### src/rtl/hex_display_scanner.sv
// rtl/hex_display_scanner.sv - time-multiplexed hex digit scan controller with frame-aligned double buffering
// Optional feature macro: LEADING_ZERO_BLANK_EN (suppresses leading zero digits)

module hex_display_scanner #(
   parameter int DIGITS      = 4,
   parameter int REFRESH_DIV = 1000
) (
   input  logic                clk,
   input  logic                rst_n,
   input  logic [4*DIGITS-1:0] value,
   input  logic [DIGITS-1:0]   dots,
   input  logic                load,
   output logic [3:0]          digit_in,
   output logic                dot_out,
   output logic [DIGITS-1:0]   an,
   output logic                frame_done
);

   localparam int PW = $clog2(REFRESH_DIV);
   localparam int IW = $clog2(DIGITS);
   localparam logic [PW-1:0] PRESC_LAST = PW'(REFRESH_DIV - 1);
   localparam logic [IW-1:0] INDEX_LAST = IW'(DIGITS - 1);

   typedef enum logic {
      ST_BLANK = 1'b0,
      ST_SCAN  = 1'b1
   } state_t;

   state_t              state_q, state_d;
   logic [PW-1:0]       presc_q, presc_d;
   logic [IW-1:0]       index_q, index_d;
   logic [4*DIGITS-1:0] disp_val_q, disp_val_d;
   logic [DIGITS-1:0]   disp_dots_q, disp_dots_d;
   logic [4*DIGITS-1:0] pend_val_q, pend_val_d;
   logic [DIGITS-1:0]   pend_dots_q, pend_dots_d;
   logic                pend_flag_q, pend_flag_d;
   logic                frame_end_q, frame_end_d;
   logic [DIGITS-1:0]   an_q, an_d;
   logic [3:0]          digit_q, digit_d;
   logic                dot_q, dot_d;
   logic                frame_done_q, frame_done_d;

   logic tick;
   logic boundary;

   assign tick     = (state_q == ST_SCAN) && (presc_q == PRESC_LAST);
   assign boundary = tick && (index_q == INDEX_LAST);

   // Scan FSM: one blank cycle between digits, REFRESH_DIV cycles lit per digit
   always_comb begin
      state_d = state_q;
      presc_d = presc_q;
      index_d = index_q;
      case (state_q)
         ST_BLANK: begin
            state_d = ST_SCAN;
            presc_d = '0;
         end
         ST_SCAN: begin
            if (tick) begin
               state_d = ST_BLANK;
               presc_d = '0;
               index_d = (index_q == INDEX_LAST) ? '0 : index_q + 1'b1;
            end else begin
               presc_d = presc_q + 1'b1;
            end
         end
         default: state_d = ST_BLANK;
      endcase
   end

   // Double buffer: pending captures every load, display only changes at the frame boundary
   always_comb begin
      disp_val_d  = disp_val_q;
      disp_dots_d = disp_dots_q;
      pend_val_d  = pend_val_q;
      pend_dots_d = pend_dots_q;
      pend_flag_d = pend_flag_q;
      frame_end_d = boundary;
      if (boundary && pend_flag_q) begin
         // Transfer takes the old pending contents even if a load lands on this same cycle
         disp_val_d  = pend_val_q;
         disp_dots_d = pend_dots_q;
         pend_flag_d = 1'b0;
      end
      if (load) begin
         pend_val_d  = value;
         pend_dots_d = dots;
         pend_flag_d = 1'b1;
      end
   end

   // Output decode from the current state; registered so outputs trail the state by one cycle
   always_comb begin
`ifdef LEADING_ZERO_BLANK_EN
      logic [4*DIGITS-1:0] upper;
`endif
      an_d         = '1;
      digit_d      = digit_q;
      dot_d        = dot_q;
      frame_done_d = 1'b0;
      if (state_q == ST_SCAN) begin
         an_d    = ~(DIGITS'(1) << index_q);
         digit_d = disp_val_q[{index_q, 2'b00} +: 4];
         dot_d   = disp_dots_q[index_q];
`ifdef LEADING_ZERO_BLANK_EN
         // Digit k stays dark when it and every more significant nibble are zero and it has no dot
         upper = disp_val_q >> {index_q, 2'b00};
         if ((index_q != '0) && (upper == '0) && !disp_dots_q[index_q]) begin
            an_d = '1;
         end
`endif
      end else begin
         // frame_end_q is high exactly during the blank cycle that follows the last digit
         frame_done_d = frame_end_q;
      end
   end

   // State and output registers
   always_ff @(posedge clk or negedge rst_n) begin
      if (!rst_n) begin
         state_q      <= ST_BLANK;
         presc_q      <= '0;
         index_q      <= '0;
         disp_val_q   <= '0;
         disp_dots_q  <= '0;
         pend_val_q   <= '0;
         pend_dots_q  <= '0;
         pend_flag_q  <= 1'b0;
         frame_end_q  <= 1'b0;
         an_q         <= '1;
         digit_q      <= '0;
         dot_q        <= 1'b0;
         frame_done_q <= 1'b0;
      end else begin
         state_q      <= state_d;
         presc_q      <= presc_d;
         index_q      <= index_d;
         disp_val_q   <= disp_val_d;
         disp_dots_q  <= disp_dots_d;
         pend_val_q   <= pend_val_d;
         pend_dots_q  <= pend_dots_d;
         pend_flag_q  <= pend_flag_d;
         frame_end_q  <= frame_end_d;
         an_q         <= an_d;
         digit_q      <= digit_d;
         dot_q        <= dot_d;
         frame_done_q <= frame_done_d;
      end
   end

   assign an         = an_q;
   assign digit_in   = digit_q;
   assign dot_out    = dot_q;
   assign frame_done = frame_done_q;

endmodule

### config.mk
export PLATFORM = ihp-sg13g2
export DESIGN_NAME = hex_display_scanner
export DESIGN_NICKNAME = d
export VERILOG_FILES = /design/src/rtl/hex_display_scanner.sv
export SDC_FILE = /design/constraint.sdc
export NUM_CORES = 1
export LEC_CHECK = 0
export ABC_AREA = 1
export BUFFER_PORTS_ARGS = -buffer_cell sg13g2_buf_2
export CAP_MARGIN = 20
export CORE_MARGIN = 30
export CORE_UTILIZATION = 30
export DETAILED_ROUTE_END_ITERATION = 16
export GPL_ROUTABILITY_DRIVEN = 0
export SYNTH_ARGS = -nofsm -noshare
export SYNTH_HDL_FRONTEND = slang
export SYNTH_SLANG_ARGS = --single-unit
### constraint.sdc
create_clock -name clk -period 1.3 [get_ports clk]
set_input_delay 0.065 -clock clk [delete_from_list [all_inputs] [get_ports clk]]
set_output_delay 0.065 -clock clk [all_outputs]
set_load 0.03 [all_outputs]
Word level (Yosys, flattened, before mapping)
Index checks and enable logic that the tools add are counted.
- flip-flop bits (word level): 65
- word-level logic and storage cells: 38
- input bits: 23
- output and inout bits: 10
- bitwise logic cells: 2
- mux-type cells: 11
- shift-type cells: 2
- magnitude comparators: 1
- reductions and logical operators: 5
- $add $sub $neg: 2
- equality and inequality tests: 2
- operators by type and width (operator ; number):
    $pmux 10 s2 ; 1
    $shiftx 16x5->4 ; 1
    $add 10x1->10 const B ; 1
    $eq 10x10->1 const B ; 1
    $mux 10 ; 1
    $mux 1 ; 5
    $mux 4 ; 1
    $not 4->4 ; 1
    $shl 1x2->4 const A ; 1
    $logic_and 1x1->1 ; 3
    $lt 2x3->1 const B ; 1
    $add 2x1->2 const B ; 1
    $bmux 1 s2 ; 1
    $eq 2x2->1 const B ; 1
    $mux 2 ; 1
    $pmux 1 s2 ; 1
    $reduce_and 2->1 ; 1
    $reduce_bool 2->1 ; 1
    $not 1->1 ; 1

Longest topological paths before layout
Gate-level depths: netlist of run 1.
- depth after elaboration: 6
- gate-level depth with buffers: 10
- gate-level depth less buffers: 8

Worst setup path after synthesis of run 1
Ideal clock, no wire load.
- kind: reg2reg
- from: register presc_q[0]
- to: register disp_val_q[0]
- required time: 1181 ps
- data arrival time: 898 ps
- path slack: 283 ps
- setup time: 119 ps
- buffers on the path: 2
- cell stages (with the launch flop): 10
- clock period less this slack: 1017 ps
- path through: dfrbpq_1 nand3_1 inv_2 nand3_1 buf_4 nor2_2 nand2_2 buf_4 nand2_1 nand2_1
- cells in the longest elaborated chain, start to end: 4
- ends and longest elaborated chain (what ; RTL line ; source):
    start: declaration ; 30 ; logic [PW-1:0] presc_q, presc_d;
    start signal: assignment ; 137 ; presc_q <= presc_d;
    $eq 10x10->1 ; 46 ; assign tick = (state_q == ST_SCAN) && (presc_q == PRESC_LAST);
    $logic_and 1x1->1 ; 46 ;
    $logic_and 1x1->1 ; 47 ; assign boundary = tick && (index_q == INDEX_LAST);
    $logic_and 1x1->1 ; 80 ; if (boundary && pend_flag_q) begin
    end signal: assignment ; 139 ; disp_val_q <= disp_val_d;
    end: declaration ; 32 ; logic [4*DIGITS-1:0] disp_val_q, disp_val_d;
No other way between the ends.
A chain may end at the register's enable or synchronous reset.

Final worst setup path of run 1
- from: register presc_q[0]
- to: register disp_val_q[11]
The elaborated chain is that of the path after synthesis.

==> flow_summary_export.csv, run 1 <==
group,metric,value,unit
timing,finalCritPeriodShare,0.877,
power,p_sw,0.641,mW
routing,wl_metal2,4.15,mm
clocking,cts_made_buffers,17,
timing,layout_setup_ws,160,ps
power,pwr-share-clk,0.345,
routing,wl_per_cell,22.6,um
routing,avgViaCountPerCell,5.42,
synthesis,yosysTopAreaCell,"dfrbpq_1",
synthesis,syn-instance-count,251,
layout,layout-drive-gt1-share,0.172,
worst_setup_path,r2r_end,"disp_val_q[11]",
clocking,clock_sinks,65,
synthesis,syn-num-nets,274,
outcome,status,"complete, but fails checks",
worst_setup_path,r2r-start,"presc_q[0]",
worst_setup_path,startpoint_type,"flip-flop",
timing,fmax,0.878,GHz
power,p_per_area,718,nW/um^2
global_routing,grt_pass1_vias,2100,
outcome,violations,"max-fanout violations",
clocking,root_buffer,"buf_4",
die,die_area,35500,sq um
placed_design,dp.cells,296,
layout,area_growth,25.2,%
routing,first_pass_iters,4,
synthesis,ys_seq_area_frac,0.644,
routing,routed-wl-metal3,3.79,mm
routing,wirelength,8.01,mm
worst_setup_path,critPathMaxStageDelay,210,ps
flow_run,cap_violations,0,
synthesis,synthDistinctLibCells,22,
synthesis,syn_area_per_cell,19.7,sq um
timing,whs,273,ps
worst_setup_path,endpoint_kind,"flip-flop",
global_routing,grt_pass1_wl,13.0,mm
routing,drc,0,
synthesis,mappedNetlistArea,4940,sq um
global_routing,overflow,0,
routing,vias,1919,
timing,clock-skew-final,6.89,ps
clocking,cts.path.max_buffers,2,
worst_setup_path,crit_path_top_delay_cell,"dfrbpq_1",
power,power.internal,3.80,mW
synthesis,synthTopCellsByArea,"dfrbpq_1 64%, nand2_1 7.6%, mux2_1 7.3%",
worst_setup_path,worstPathMaxFanout,8,
worst_setup_path,worstSetupPathType,"reg2reg",
routing,drt_iter0_drc,60,
worst_setup_path,crit_top_cell,"nand3_1",
placed_design,place_ws,120,ps
global_routing,grt_max_degree,17,
clocking,cts_setup_buffers,0,
timing,period_minus_slack,1140,ps
timing,fin_setup_tns,0,ps
worst_setup_path,critPathTopFamily,"simple AND/OR/NAND/NOR gates",
clocking,clk_latency,340,ps
worst_hold_path,hp-class,"reg2reg",
worst_setup_path,reg2reg_depth,8,
timing,tightestPinTransition,332,ps
synthesis,synth.top_cell.area_share,0.644,
die,taps,0,
worst_setup_path,cp_cell_sequence,"nand3_1, inv_2, nand3_1, nor2_2, buf_2, buf_2, nand3_1, nand2_1",
timing,hold_violations,0,
die,die_h,188,um
worst_hold_path,hp-start,"frame_end_q",
placed_design,port_buffers,32,
routing,metal4WireLength,78,um
clocking,cts_tree,"built",
placed_design,dpl_cell_area,5290,sq um
layout,fin_cells,354,
power,peakVddDrop,13700,uV
layout,fin_util,0.388,
global_routing,antenna_found_initial,0,
timing,drv_fanout,1,
die,core-area,15900,sq um
worst_setup_path,worst_ep_required_time,1520,ps
die,start_util,0.310,
placed_design,hpwl,6.01,mm
routing,antenna_left,0,
layout,fin_nets,364,
worst_setup_path,worst-path-buf-inv,3,
power,p_comb_frac,0.035,
clocking,clk_pin_slew,30,ps
timing,timing.final.max_slew_violations,0,
power,leakage,647,nW
synthesis,synth_seq_cells,65,
worst_setup_path,reg2reg_slack,160,ps
timing,setup_viol,0,
clocking,cts_max_level,4,
worst_hold_path,worstHoldEndpoint,"frame_done",
power,swShare,0.144,
layout,num_antenna_cells,0,
global_routing,grt.total_usage,0.0329,
layout,finalInstanceArea,6190,sq um
timing,relSlewSlack,0.868,
power,power,4.45,mW
power,seqPwrFrac,0.620,
timing,rsz0062_at_grt,"no",
synthesis,synth_warnings,1,
worst_setup_path,cp.arrival,1360,ps
die,rows,33,
die,chipWidth,188,um
die,io_pins,33,
worst_hold_path,holdPathStages,1,
how the worst max path moves through the flow:
stage,start,end,slack (ps),depth (start not counted)
2_1_floorplan,presc_q[0],disp_val_q[0],280,9
3_3_place_gp,presc_q[0],disp_dots_q[0],140,8
3_5_place_dp,presc_q[0],disp_dots_q[0],120,8
4_1_cts,presc_q[0],disp_val_q[11],110,8
5_1_grt,presc_q[0],disp_dots_q[0],30,8
6_report,presc_q[0],disp_val_q[11],160,8
state kept, by name, summed over array words and instances, names as in the netlist:
name         cells
an               4
digit_in         4
disp_dots_q      4
disp_val_q      16
dot_out          1
frame_done       1
frame_end_q      1
index_q          2
pend_dots_q      4
pend_flag_q      1
pend_val_q      16
presc_q         10
state_q          1
routing by layer:
metal	share of wire	up-vias	track usage
Metal3	0.47	27	0.0576
Metal5	0	-	0
Metal1	-	1075	-
Metal2	0.52	817	0.0759
Metal4	0.0097	0	0
Yosys cell counts (all sizes together):
cell type / n
dfrbpq: 65
nand4: 1
inv: 16
nand3: 23
nand2: 56
xnor2: 1
a221oi: 1
nor3: 9
nor2: 19
and2: 2
a21oi: 6
nor2b: 5
nand2b: 6
o21ai: 3
a22oi: 8
mux2: 20
buf: 10
power groups by stage:
| stage | Clock (mW) | Combinational [mW] | Sequential (mW) |
|---|---|---|---|
| floorplan | 0 | 0.0461 | 2.77 |
| global placement | 0 | 0.101 | 2.78 |
| detailed placement | 0 | 0.102 | 2.78 |
| CTS | 1.57 | 0.156 | 2.76 |
| global route | 1.65 | 0.170 | 2.76 |
| finish | 1.53 | 0.156 | 2.75 |
cell usage in the layout, fill, tap and decap left out, types with 3 or more instances in the layout:
cell type	instances
buf_2	37
dfrbpq_1	65
nand2_1	52
nor3_1	9
nor2_1	18
o21ai_1	3
inv_1	30
mux2_1	20
a22oi_1	8
nand3_1	23
nand2_2	4
buf_1	17
nand2b_1	6
buf_8	16
nor2b_1	5
dlygate4sd3_1	26
a21oi_1	6
layout make-up:
type                    count  area (sq um)
multi-input cells         160          1540
clock inverters            15          81.6
flip-flops and latches     65          3180
fillers                   977          9740
inverters                  16          88.9
repair buffers             81           898
clock buffers              17           392
cell families after synthesis:
family	share of synthesized area
mux	0.0734
xor+xnor	0.00294
simple gates	0.199
flops	0.644
compound gates	0.0370
buf+inv	0.0437
timing repair:
item	4_1_cts	5_1_grt
setup endpoints to repair	0	2
hold endpoints to repair	25	0
resized for setup	0	2
hold buffers	26	0
Note: power is estimated with default switching activity, not from simulation.
==> run 2: changes to the inputs <==
--- a/config.mk
+++ b/config.mk
@@ -10,6 +10,7 @@
 export CAP_MARGIN = 20
 export CORE_MARGIN = 30
 export CORE_UTILIZATION = 30
+export CTS_BUF_LIST = sg13g2_buf_8
 export DETAILED_ROUTE_END_ITERATION = 16
 export GPL_ROUTABILITY_DRIVEN = 0
 export SYNTH_ARGS = -nofsm -noshare
==> flow_summary_export.csv, run 2 (same netlist as run 1, synthesis figures left out) <==
group,metric,value,unit
timing,rsz0062_at_grt,"no",
layout,area_growth,16.8,%
timing,setup_viol,0,
timing,clock-skew-final,6.60,ps
routing,antenna_left,0,
layout,top_regs,"disp_val_q (16), pend_val_q (16), presc_q (10)",
clocking,clk_latency,230,ps
die,die_h,188,um
routing,wl_per_cell,23.6,um
routing,drt_iter0_drc,81,
die,start_util,0.310,
clocking,root_buffer,"buf_8",
worst_hold_path,holdPathStages,2,
placed_design,place_ws,120,ps
timing,fin_setup_tns,0,ps
power,peakVddDrop,21200,uV
die,taps,0,
routing,drc,0,
flow_run,cap_violations,0,
worst_setup_path,worst-path-buf-inv,3,
worst_setup_path,cp.arrival,1250,ps
global_routing,grt_pass1_wl,12.4,mm
die,die_area,35500,sq um
worst_setup_path,crit_top_cell,"nand3_1",
clocking,postCtsHoldBufs,0,
worst_setup_path,endpoint_kind,"flip-flop",
global_routing,grt_max_degree,17,
timing,drv_fanout,1,
worst_setup_path,reg2reg_depth,8,
placed_design,port_buffers,32,
clocking,clk_pin_slew,30,ps
worst_setup_path,critPathMaxStageDelay,200,ps
die,core-area,15900,sq um
worst_setup_path,crit_path_top_delay_cell,"dfrbpq_1",
worst_setup_path,crit_cells,8,
timing,period_minus_slack,1140,ps
worst_setup_path,worst_ep_required_time,1410,ps
timing,hold_violations,0,
timing,tightestPinTransition,328,ps
power,leakage,663,nW
die,io_pins,33,
global_routing,grt_pass1_vias,1999,
timing,fmax,0.877,GHz
global_routing,grt.total_usage,0.0319,
worst_setup_path,cp_cell_sequence,"nand3_1, inv_2, nand3_1, nor2_2, buf_2, buf_2, nand3_1, nand2_1",
worst_setup_path,worstSetupPathType,"reg2reg",
layout,num_antenna_cells,0,
worst_hold_path,hp-class,"in2reg",
global_routing,overflow,0,
power,p_per_area,765,nW/um^2
die,rows,33,
clocking,cts_tree,"built",
timing,whs,24.1,ps
layout,fin_nets,338,
worst_setup_path,critPathTopFamily,"simple AND/OR/NAND/NOR gates",
clocking,cts_max_level,4,
routing,wirelength,7.75,mm
layout,num-fill-cells,1012,
clocking,clock_sinks,65,
clocking,cts_made_buffers,17,
timing,finalCritPeriodShare,0.878,
worst_setup_path,worstPathMaxFanout,8,
global_routing,antenna_found_initial,0,
routing,first_pass_iters,4,
layout,fin_util,0.362,
routing,avgViaCountPerCell,5.58,
timing,timing.final.max_slew_violations,0,
timing,layout_setup_ws,159,ps
placed_design,hpwl,6.01,mm
outcome,violations,"max-fanout violations",
worst_setup_path,startpoint_type,"flip-flop",
layout,layout-drive-gt1-share,0.186,
clocking,cts.path.max_buffers,2,
routing,vias,1831,
outcome,status,"complete, but fails checks",
die,chipWidth,188,um
layout,layout_commonest_cell,"dfrbpq_1",
timing,relSlewSlack,0.869,
layout,most-common-layout-cells,"65 x dfrbpq_1, 52 x nand2_1, 37 x buf_2",
==> run 2: cell count changes in the layout (fill, tap and decap cells not counted) <==
cell and change:
buf_4 -1, dlygate4sd3_1 -26, buf_8 +1
==> run 2: area by class of cell <==
| type | instances | area, sq um | share of cell area |
|---|---|---|---|
| flip-flops and latches | 65 | 3180 | 0.552 |
| clock inverters | 15 | 81.6 | 0.0141 |
| clock buffers | 17 | 401 | 0.0695 |
| inverters | 16 | 88.9 | 0.0154 |
| repair buffers | 55 | 474 | 0.0820 |
| multi-input cells | 160 | 1540 | 0.267 |
==> run 2: path summary, 6_finish.rpt <==
path                        startpoint        endpoint  slack, ps
min in group asynchronous        rst_n   disp_val_q[6]         70
hold / removal                value[8]   pend_val_q[8]         20
hold reg to reg            frame_end_q      frame_done        270
setup reg to reg            presc_q[0]  disp_val_q[11]        160
setup / recovery            presc_q[0]  disp_val_q[11]        160
max in group asynchronous        rst_n     digit_in[0]        710
==> run 2: through the flow <==
step	cells	power, mW	area (sq um)
after floorplan	251	2.82	4940
after global placement	296	2.88	5290
after detailed placement	296	2.88	5290
after CTS	328	4.46	5770
after global routing	328	4.54	5770
final	328	4.42	5770
==> run 2: power breakdown <==
| group | internal [mW] | switching, mW |
|---|---|---|
| logic | 0.0594 | 0.0418 |
| registers | 2.74 | 0.0200 |
| clock network | 0.983 | 0.573 |
| total | 3.78 | 0.635 |
==> run 2: timing repair <==
| action | 4_1_cts | 5_1_grt |
|---|---|---|
| setup buffers | 0 | 0 |
| gates resized for setup | 0 | 2 |
| endpoints found under the hold margin | 0 | 0 |
| setup endpoints to repair | 0 | 2 |
==> run 2: routing by layer <==
metal,share of wire,routed length [um],GRT usage,vias to the layer above
Metal4,0.018,140,0,0
Metal2,0.49,3810,0.0725,776
Metal3,0.49,3810,0.0566,30
Metal5,0,0,0,-
Metal1,-,-,-,1025
